<file path="src/rtl/design_27_arb.sv">
// Round-robin arbiter and sequencer in front of a shared design_27 datapath.
// Grants one requester per cycle, registers its operands onto the datapath,
// carries the requester id through a latency-matched tag pipeline and returns
// each result tagged with the requester that issued it.
module design_27_arb #(
  parameter  int W   = 12,
  parameter  int N   = 4,
  parameter  int LAT = 1,
  localparam int IDW = (N > 1) ? $clog2(N) : 1
) (
  input  logic             clk,
  input  logic             rst,
  input  logic             en,
  input  logic [N-1:0]     req_valid,
  input  logic [N*W-1:0]   req_a,
  input  logic [N*W-1:0]   req_b,
  output logic [N-1:0]     req_ready,
  output logic             dp_start,
  output logic [W-1:0]     dp_a,
  output logic [W-1:0]     dp_b,
  input  logic [W-1:0]     dp_y,
  output logic             rsp_valid,
  output logic [IDW-1:0]   rsp_id,
  output logic [W-1:0]     rsp_y,
  output logic             busy
);

  localparam logic [IDW-1:0] LAST_ID = IDW'(N - 1);

  // One in-flight operation: whether the slot is occupied and who issued it.
  typedef struct packed {
    logic           valid;
    logic [IDW-1:0] id;
  } tag_t;

  logic [IDW-1:0] ptr_q;
  logic           grant_found;
  logic [IDW-1:0] grant_id;
  logic [IDW:0]   scan_sum;
  logic [IDW-1:0] scan_idx;
  logic [W-1:0]   sel_a;
  logic [W-1:0]   sel_b;

  // Entry k holds the issue made k+1 cycles ago; entry LAT lines up with dp_y.
  tag_t tag_q [LAT+1];

  // Round-robin scan starting at ptr_q: first valid requester wins.
  always_comb begin
    // NOTE: every variable gets a default before the loop so no path leaves
    // it unassigned; otherwise synthesis infers a latch.
    req_ready   = '0;
    grant_found = 1'b0;
    grant_id    = '0;
    scan_sum    = '0;
    scan_idx    = '0;
    for (int k = 0; k < N; k++) begin
      // NOTE: blocking assignments here so each iteration sees the value the
      // previous iteration just computed (first-match priority).
      scan_sum = {1'b0, ptr_q} + (IDW+1)'(k);
      if (scan_sum >= (IDW+1)'(N)) begin
        scan_sum = scan_sum - (IDW+1)'(N);
      end
      scan_idx = scan_sum[IDW-1:0];
      if (en && !grant_found && req_valid[scan_idx]) begin
        grant_found         = 1'b1;
        grant_id            = scan_idx;
        req_ready[scan_idx] = 1'b1;
      end
    end
  end

  // AND-OR operand mux driven by the one-hot grant.
  always_comb begin
    sel_a = '0;
    sel_b = '0;
    for (int i = 0; i < N; i++) begin
      if (req_ready[i]) begin
        sel_a = req_a[i*W +: W];
        sel_b = req_b[i*W +: W];
      end
    end
  end

  // Issue stage: advance the RR pointer and register operands on a transfer.
  always_ff @(posedge clk or posedge rst) begin
    if (rst) begin
      ptr_q    <= '0;
      dp_start <= 1'b0;
      dp_a     <= '0;
      dp_b     <= '0;
    end else begin
      // NOTE: non-blocking assignments for all state so every register
      // samples pre-edge values regardless of statement order.
      dp_start <= grant_found;
      if (grant_found) begin
        ptr_q <= (grant_id == LAST_ID) ? '0 : grant_id + 1'b1;
        dp_a  <= sel_a;
        dp_b  <= sel_b;
      end
    end
  end

  // Tag pipeline: shifts every cycle so the tag tracks its operation exactly.
  always_ff @(posedge clk or posedge rst) begin
    if (rst) begin
      // NOTE: this small array is reset on purpose; a stale valid bit would
      // produce a phantom response after reset is released.
      for (int i = 0; i <= LAT; i++) begin
        tag_q[i] <= '0;
      end
    end else begin
      tag_q[0] <= tag_t'{valid: grant_found, id: grant_id};
      for (int i = 1; i <= LAT; i++) begin
        tag_q[i] <= tag_q[i-1];
      end
    end
  end

  // Response stage: capture dp_y with its tag; hold the payload when idle.
  always_ff @(posedge clk or posedge rst) begin
    if (rst) begin
      rsp_valid <= 1'b0;
      rsp_id    <= '0;
      rsp_y     <= '0;
    end else begin
      rsp_valid <= tag_q[LAT].valid;
      if (tag_q[LAT].valid) begin
        rsp_id <= tag_q[LAT].id;
        rsp_y  <= dp_y;
      end
    end
  end

  // Busy while anything is issued, travelling through the datapath or returning.
  always_comb begin
    busy = dp_start | rsp_valid;
    for (int i = 0; i <= LAT; i++) begin
      busy = busy | tag_q[i].valid;
    end
  end

endmodule

</file>
<file path="config.mk">
export PLATFORM = ihp-sg13g2
export DESIGN_NAME = design_27_arb
export DESIGN_NICKNAME = d
export VERILOG_FILES = /design/src/rtl/design_27_arb.sv
export SDC_FILE = /design/constraint.sdc
export NUM_CORES = 1
export LEC_CHECK = 0
export BUFFER_PORTS_ARGS = -buffer_cell sg13g2_buf_4
export CAP_MARGIN = 20
export CORE_MARGIN = 20
export CORE_UTILIZATION = 50
export CTS_CLUSTER_DIAMETER = 50
export DETAILED_ROUTE_END_ITERATION = 6
export GPL_TIMING_DRIVEN = 0
export HOLD_SLACK_MARGIN = 0.05
export PLACE_DENSITY = 0.9
export SLEW_MARGIN = 20
export SYNTH_ARGS = -nofsm -noshare
export SYNTH_HDL_FRONTEND = slang
export SYNTH_SLANG_ARGS = --single-unit
export TNS_END_PERCENT = 5
</file>
<file path="constraint.sdc">
create_clock -name clk -period 2.14 [get_ports clk]
set_input_delay 0.214 -clock clk [delete_from_list [all_inputs] [get_ports clk]]
set_output_delay 0.214 -clock clk [all_outputs]
set_load 0.02 [all_outputs]
</file>
# Word level (Yosys, flattened, before mapping)
# Cells that the tools add are included.
classes:
  add_sub_neg: 8
  order_cmp: 12
  eq_ne: 1
  muxes: 41
  bitwise_logic: 6
  n_reduce_logical: 14
ops:
  columns: ["operator", "count"]
  rows:
  - ["12-bit two-way mux", 8]
  - ["2-bit two-way mux", 9]
  - ["4-bit two-way mux", 4]
  - ["2-bit by 3-bit < comparator with 1-bit output (second input constant)", 4]
  - ["1-bit two-way mux", 12]
  - ["4-bit bitwise OR", 3]
  - ["1-bit logical AND", 11]
  - ["3-bit greater-or-equal comparator (second input constant)", 3]
  - ["1-bit binary-select mux with 2-bit select", 4]
  - ["1-bit demux with 2-bit select", 4]
  - ["2-bit by 1-bit greater-or-equal comparator with 1-bit output (second input constant)", 4]
  - ["2-bit by 1-bit subtractor with 2-bit output (second input constant)", 4]
  - ["2-bit by 2-bit adder with 3-bit output (second input constant)", 2]
  - ["2-bit by 1-bit adder with 3-bit output (second input constant)", 1]
  - ["2-bit by 3-bit greater-or-equal comparator with 1-bit output (second input constant)", 1]
  - ["1-bit zero test", 3]
  - ["1-bit bitwise OR", 3]
  - ["2-bit by 1-bit adder with 2-bit output (second input constant)", 1]
  - ["2-bit equality test (second input constant)", 1]
word_totals:
  register_bits: 47
  inputBits: 115
  out_inout_bits: 45

# Depth between registers and ports, before layout
# Gate-level depths: netlist of run 1.
depth:
  word_depth: 22
  ltp_mapped: 8
  mapped_depth_nobuf: 5

# Worst setup path before layout of run 1
# OpenSTA, ideal clock, no wires.
synth_path:
  path_kind: "input to register"
  startpoint: "input port en"
  endpoint: "register dp_b[7]"
  setup_time_ns: 0.128
  arrival_time_ns: 0.964
  required_ns: 2.012
  path_slack_ns: 1.048
  cell_stages: 8
  n_path_buf: 3
  cell_sequence: "buf_2 nand2_1 or4_1 o21ai_1 buf_4 buf_4 a221oi_1 a22oi_1"
synth_via:
  elab_cells_between_ends: 25
synth_lines:
  columns: ["element", "line", "rtl"]
  rows:
  - ["from (decl)", "13", "input logic en,"]
  - ["1-bit logical AND", "64", "if (en && !grant_found && req_valid[scan_idx]) begin"]
  - ["1-bit two-way mux", "64", null]
  - ["1-bit zero test", "64", null]
  - ["1-bit logical AND (2 in a row)", "64", null]
  - ["1-bit two-way mux", "64", null]
  - ["1-bit zero test", "64", null]
  - ["1-bit logical AND (2 in a row)", "64", null]
  - ["1-bit two-way mux", "64", null]
  - ["1-bit zero test", "64", null]
  - ["1-bit logical AND (2 in a row)", "64", null]
  - ["4-bit two-way mux *", "64", null]
  - ["net req_ready[3]", "17", "output logic [N-1:0] req_ready,"]
  - ["12-bit two-way mux *", "77", "if (req_ready[i]) begin"]
  - ["to (signal assigned)", "98", "dp_b <= sel_b;"]
  - ["to (decl)", "20", "output logic [W-1:0] dp_b,"]
# The timed path passes the listed nets; every way through them passes the cells marked *.
# A chain may end at the register's enable or synchronous reset.

# Final worst setup path of run 1
layout_path:
  startpoint: "register ptr_q[1]"
  endpoint: "register dp_b[10]"
layout_via:
  elab_chain_cells: 22
  elab_cells_between_ends: 68
layout_lines:
  columns: ["element", "line", "rtl"]
  rows:
  - ["from (decl)", "36", "logic [IDW-1:0] ptr_q;"]
  - ["from (signal assigned)", "96", "ptr_q <= (grant_id == LAST_ID) ? '0 : grant_id + 1'b1;"]
  - ["branches (longest 22 deep; another with 2-bit by 1-bit adder with 3-bit output)", null, null]
# Parallel ways; which one is timed is not known. The select of a mux whose other input is x is not followed.

==> metrics, run 1 <==
drt wl/cell=~35 um; post_cts resized=0; crit-path leading delay family=buffers and inverters; P per Cell Area=368 mW/mm2; Seq/Total Area, Yosys=around half; Pre-Repair DR Iteration Count=5; unrepaired setup endpoints after global routing=no; Worst R2R Start=ptr_q[1]$_DFFE_PP0P_; clock share of power=between 10% and 20%; Max Freq=between 500 and 600 MHz; core area=0.00862 mm2; via count=about 2900; Die X=between 100 and 150 um; Starting Density=a little over half; worst slew pin tran=around 350 ps; outcome=complete, no violations; Max-Cap Viols=0; simple-gate share of the synthesized area=under 10%; Worst Hold End=tag_q[4]$_DFF_PP0_; Crit path required time=~2200 ps; CTS tree=built; count of final hold-check violations=0; Final Core Density=a little over four fifths; # Post-CTS Setup Buffers=0; number of global-route vias before repair=a little under 3000; H-tree depth=3; Peak VDD IR=a little under 8 mV; Mapped Nets=~360; CTS Buf Count=9; Yosys top cell area share=a little over 50%; yosys warns=1; fin crit period=about 1900 ps; Via density=roughly 6.4; Skew-Pair Late Insertion Delay=230 ps; max-slew violations=0; DRC Markers=0; startpoint type of the worst setup path=flop; Final ANT Viol Nets=0; Crit Path Category=flop to flop; Gate power share=between 30% and 40%; Worst path slowest cell=nor3_2; switch share=approximately a quarter; Chip Height=between 100 and 150 um; cts hold-fix bufs=0; routed wl Metal3=~7000 um; grt ovf=0; post-synth top area cell=dfrbpq_1; GRT Util Overall=a little under an eighth; Hold Path Class=input pin to flop; largest family of logic cells by synthesized area=compound AO/OA/AOI/OAI gates; mapped cell area=between 0.004 and 0.005 mm2; hold path start=en; clock skew=~6.7 ps; Die Area=around 0.018 mm2; complex-gate fraction of the synthesized area=between 20% and 30%; count of input and output buffers=158; Metal4 Wirelength=approximately 1100 um; Storage cell area=approximately 0.0023 mm2; final instance area=around 0.007 mm2; Cells after DPL=roughly 430; Iteration-0 DRC Markers=between 200 and 300; Seq pwr share=a little over half; Synth area leaders=dfrbpq_1 51%, a22oi_1 12%, a221oi_1 8.3%; top_reg_cell synth=dfrbpq_1; Antenna Cells=0; clock root buffer=buf_4; cell count after synthesis=~250; layout cell share with drive strength beyond 1=a little over two fifths; Lkg Pwr=about 160 nW; crit path cell chain=buf_4, buf_1, buf_8, buf_1, o21ai_1, nor3_2, buf_8, buf_1, a22oi_1, a22oi_1; mux cell area share after synthesis=~6.4%; most frequent cells in the layout=177 x buf_4, 49 x a22oi_1, 47 x dfrbpq_1; first-pass GRT wire length=between 20000 and 25000 um; Worst-path clk slew=roughly 50 ps; Placed Area=around 0.0070 mm2; terminus of the critical flop-to-flop path=dp_b[10]$_DFFE_PP0P_; Int Pwr=about 2.0 mW; Cell Rows=24; WP buf/inv=6; largest net degree at the start of global routing=9; post-detail-place hpwl=about 13000 um; Critical Path AT=1940 ps; routability cong.=approximately 0.57; fill count=about 330; area grow syn2layout=58.2%; setup tns final=0 ps; synth unique cells=27; non-filler cells in the finished layout=approximately 440; most used cell, CP=buf_1; #FFs+latches synth=47; Longest Clk Path Bufs=2; R2R cell count=10; flop2flop setup slack=~280 ps; NetSw=between 600 and 700 uW; wire length on Metal2=7780 um; max incr delay on CP=290 ps; num ports=160; setup violators final=0; Slew headroom=a little under nine tenths; max-fanout violation count=0; mean area per synthesized cell=approximately 18 um2; final worst path period share=~87%; area share of xor/xnor cells in the synthesized design=0%; final wirelength=15800 um; Multi-input gate area=0.00171 mm2; Critical Path Sink Type=flop; hold path depth=3; Hold WS=about 170 ps; most common cell after layout, fill and taps aside=buf_4; nets@finish=between 500 and 600; CTS Sinks=between 40 and 50; Tapcells=0; Max Fanout on Critical Path=8; initial antenna violation count=0
[metal layers]
metal   vias up  part of all wire [%]  global-route usage, %
Metal1     1363                     -                      -
Metal2     1346                    49                   29.8
Metal3      151                    43                   17.9
Metal4        0                   7.1                  0.837
Metal5        -                     0                      0
[kinds of logic (layout without fill, tap and decap cells)]
kind of cell	Yosys count	in the layout
muxes	16	16
AOI/OAI and AO/OA	91	91
and+or+nand+nor	38	38
DFF	47	47
buffers and inverters	55	252
[worst register-to-register path, stage delays in order, from the launching register on]
cell	delay [ps]
dfrbpq_1	190
buf_4	80
buf_1	170
buf_8	120
buf_1	150
o21ai_1	110
nor3_2	290
buf_8	170
buf_1	190
a22oi_1	110
a22oi_1	130
[how the worst max path moves through the flow]
stage / startpoint / to / slack (ps) / cells past startpoint
after floorplan: rst / dp_a[0]$_DFFE_PP0P_ / 900 / 1
after global placement: rst / ptr_q[0]$_DFFE_PP0P_ / 540 / 2
after detailed placement: ptr_q[1]$_DFFE_PP0P_ / dp_b[10]$_DFFE_PP0P_ / 320 / 10
after CTS: ptr_q[1]$_DFFE_PP0P_ / dp_b[10]$_DFFE_PP0P_ / 290 / 10
after global routing: ptr_q[1]$_DFFE_PP0P_ / dp_b[10]$_DFFE_PP0P_ / 150 / 10
final: ptr_q[1]$_DFFE_PP0P_ / dp_b[10]$_DFFE_PP0P_ / 280 / 10
[synth_stat cells, drive strengths merged (4+ instances only)]
| cell type | instances |
|---|---|
| dfrbpq | 47 |
| buf | 26 |
| nor2 | 4 |
| mux2 | 16 |
| a21oi | 4 |
| o21ai | 10 |
| or2 | 5 |
| a221oi | 26 |
| inv | 29 |
| a22oi | 49 |
| nand2 | 11 |
[power by group through the flow]
stage                     Combinational [mW]  Clock (mW)  Sequential [mW]
after floorplan                        0.352           0             1.51
after global placement                 0.782           0             1.44
after detailed placement               0.838           0             1.45
after CTS                              0.844       0.359             1.44
after global routing                   0.907       0.391             1.45
final                                  0.848       0.358             1.44
[through the flow]
stage	power (mW)	setup WS, ps
finish	2.64	284
global route	2.74	146
CTS	2.64	286
detailed placement	2.29	322
global placement	2.22	536
floorplan	1.86	897
[sequential cells by signal (all words and copies together) (netlist names)]
register	flops
dp_a	12
rsp_id	2
rsp_valid	1
rsp_y	12
tag_q	6
ptr_q	2
dp_b	12
[cell type report]
class	count	share of cell area, %
Buffer	26	5.13
Clock buffer	9	1.82
Clock inverter	1	0.0758
Inverter	29	2.20
Multi-Input combinational cell	145	23.8
Sequential cell	47	32.1
Timing Repair Buffer	187	34.9
Note: power is estimated with default switching activity, not from simulation.
==> run 2: changes to the inputs <==
--- a/config.mk
+++ b/config.mk
@@ -7,7 +7,7 @@
 export LEC_CHECK = 0
 export BUFFER_PORTS_ARGS = -buffer_cell sg13g2_buf_4
 export CAP_MARGIN = 20
-export CORE_MARGIN = 20
+export CORE_MARGIN = 18
 export CORE_UTILIZATION = 50
 export CTS_CLUSTER_DIAMETER = 50
 export DETAILED_ROUTE_END_ITERATION = 6
@@ -18,4 +18,3 @@
 export SYNTH_ARGS = -nofsm -noshare
 export SYNTH_HDL_FRONTEND = slang
 export SYNTH_SLANG_ARGS = --single-unit
-export TNS_END_PERCENT = 5
==> run 2 against run 1 <==
Clock power hardly changed. Combinational power hardly changed. Register-to-register slack worse by 96 ps. Critical endpoint is now dp_b[1]$_DFFE_PP0P_. Largest cell class unchanged. Core utilization is 0.42 points higher. Largest power group unchanged. Highest routed layer unchanged. Power hardly changed. First-iteration DRC count is 2.6% lower. Critical path depth stayed put. Critical path type unchanged.
==> metrics, run 2 (synthesized netlist as in run 1, its figures left out) <==
core area=roughly 0.0086 mm2; Top Registers=dp_a: 12 flops, dp_b: 12 flops, rsp_y: 12 flops; setup violators final=0; unrepaired setup endpoints after global routing=no; wire length on Metal2=~7900 um; clock skew=about 7.6 ps; most common cell after layout, fill and taps aside=buf_4; max incr delay on CP=310 ps; Worst path slowest cell=nor3_2; Peak VDD IR=5.00 mV; number of global-route vias before repair=between 2000 and 3000; Max-Cap Viols=0; CTS Sinks=47; count of final hold-check violations=0; final instance area=~0.007 mm2; Max Freq=just over 500 MHz; most frequent cells in the layout=177 x buf_4, 49 x a22oi_1, 47 x dfrbpq_1; Worst-path clk slew=50 ps; setup tns final=0 ps; routed wl Metal3=~6600 um; DRC Markers=0; grt ovf=0; critical path depth=10; post_cts resized=0; post-detail-place hpwl=roughly 13000 um; Via density=around 6.5; CTS Buf Count=9; routability cong.=0.609; Metal4 Wirelength=~940 um; R2R cell count=10; Final Core Density=between 80% and 90%; first-pass GRT wire length=22900 um; GRT Util Overall=between 10% and 20%; worst slew pin tran=around 370 ps; Skew-Pair Late Insertion Delay=roughly 240 ps; WP buf/inv=6; Pre-Repair DR Iteration Count=4; Chip Height=~130 um; max-fanout violation count=0; P per Cell Area=368 mW/mm2; via count=approximately 2900; max-slew violations=0; count of input and output buffers=around 160; CTS tree=built; Critical Path AT=between 2000 and 2500 ps; final wirelength=15500 um; num ports=160; cts hold-fix bufs=0; initial antenna violation count=0; terminus of the critical flop-to-flop path=dp_b[1]$_DFFE_PP0P_; nets@finish=560; H-tree depth=3; Die Area=roughly 0.017 mm2; Worst R2R Start=ptr_q[1]$_DFFE_PP0P_; Iteration-0 DRC Markers=~270; flop2flop setup slack=190 ps; outcome=complete, no violations; clock root buffer=buf_4; Lkg Pwr=between 150 and 200 nW; crit path cell chain=buf_4, buf_1, buf_8, buf_1, o21ai_1, nor3_2, buf_8, buf_1, a22oi_1, a22oi_1; area grow syn2layout=58.2%; startpoint type of the worst setup path=flop; most used cell, CP=buf_1; Longest Clk Path Bufs=2; Tapcells=0; final worst path period share=between 90% and 100%; Cell Rows=24; Die X=131 um; drt wl/cell=34.9 um; Design Power=around 2.6 mW; # Post-CTS Setup Buffers=0; crit-path leading delay family=buffers and inverters; largest net degree at the start of global routing=9; Max Fanout on Critical Path=8; Crit Path Category=flop to flop; Final ANT Viol Nets=0; Antenna Cells=0; fill count=~320; crit path to=dp_b[1]$_DFFE_PP0P_; crit path from=ptr_q[1]$_DFFE_PP0P_; Critical Path Sink Type=flop; Slew headroom=between 80 and 90%; Starting Density=52.9%; layout cell share with drive strength beyond 1=a little over two fifths; fin crit period=approximately 2000 ps; Crit path required time=around 2200 ps; Hold Path Class=input pin to flop; Placed Area=around 0.0070 mm2; hold path start=dp_y[3]
==> run 2: report_power, final <==
group          switching [mW]  internal, mW
combinational           0.412         0.437
sequential             0.0601          1.38
clock                   0.201         0.156
total                   0.674          1.97
==> run 2: worst min path at each step <==
stage / end / cells past startpoint / slack [ps]
global route: rsp_y[3]$_DFFE_PP0P_ / 2 / 140
floorplan: tag_q[0]$_DFF_PP0_ / 0 / 180
global placement: tag_q[0]$_DFF_PP0_ / 0 / 180
CTS: rsp_y[3]$_DFFE_PP0P_ / 2 / 160
detailed placement: tag_q[1]$_DFF_PP0_ / 0 / 190
finish: rsp_y[3]$_DFFE_PP0P_ / 2 / 170
==> run 2: metrics by stage <==
stage	std cells	setup WS, ps	hold slack, ps
3_5_place_dp	434	291	191
2_1_floorplan	247	897	184
3_3_place_gp	405	531	184
4_1_cts	444	225	161
5_1_grt	444	85.8	145
6_report	444	188	168
==> run 2: layer usage <==
| layer | vias up | GRT usage [%] | share of wire (%) |
|---|---|---|---|
| Metal5 | - | 0 | 0 |
| Metal4 | 0 | 0.572 | 6.0 |
| Metal3 | 161 | 17.8 | 43 |
| Metal2 | 1343 | 32.9 | 51 |
| Metal1 | 1361 | - | - |
==> run 2: final cells by class <==
| class | count | area [um2] | area share [%] |
|---|---|---|---|
| timing repair buffer | 187 | 2500 | 34.9 |
| sequential | 47 | 2300 | 32.1 |
| clock inverter | 1 | 5.44 | 0.0758 |
| multi-input combinational | 145 | 1710 | 23.8 |
| buffer | 26 | 368 | 5.13 |
| inverter | 29 | 158 | 2.20 |
| clock buffer | 9 | 131 | 1.82 |
==> run 2: worst register-to-register path, stage delays in order (launching register included) <==
cell and delay [ps]:
dfrbpq_1 180, buf_4 80, buf_1 180, buf_8 130
buf_1 170, o21ai_1 120, nor3_2 310, buf_8 170
buf_1 200, a22oi_1 140, a22oi_1 130
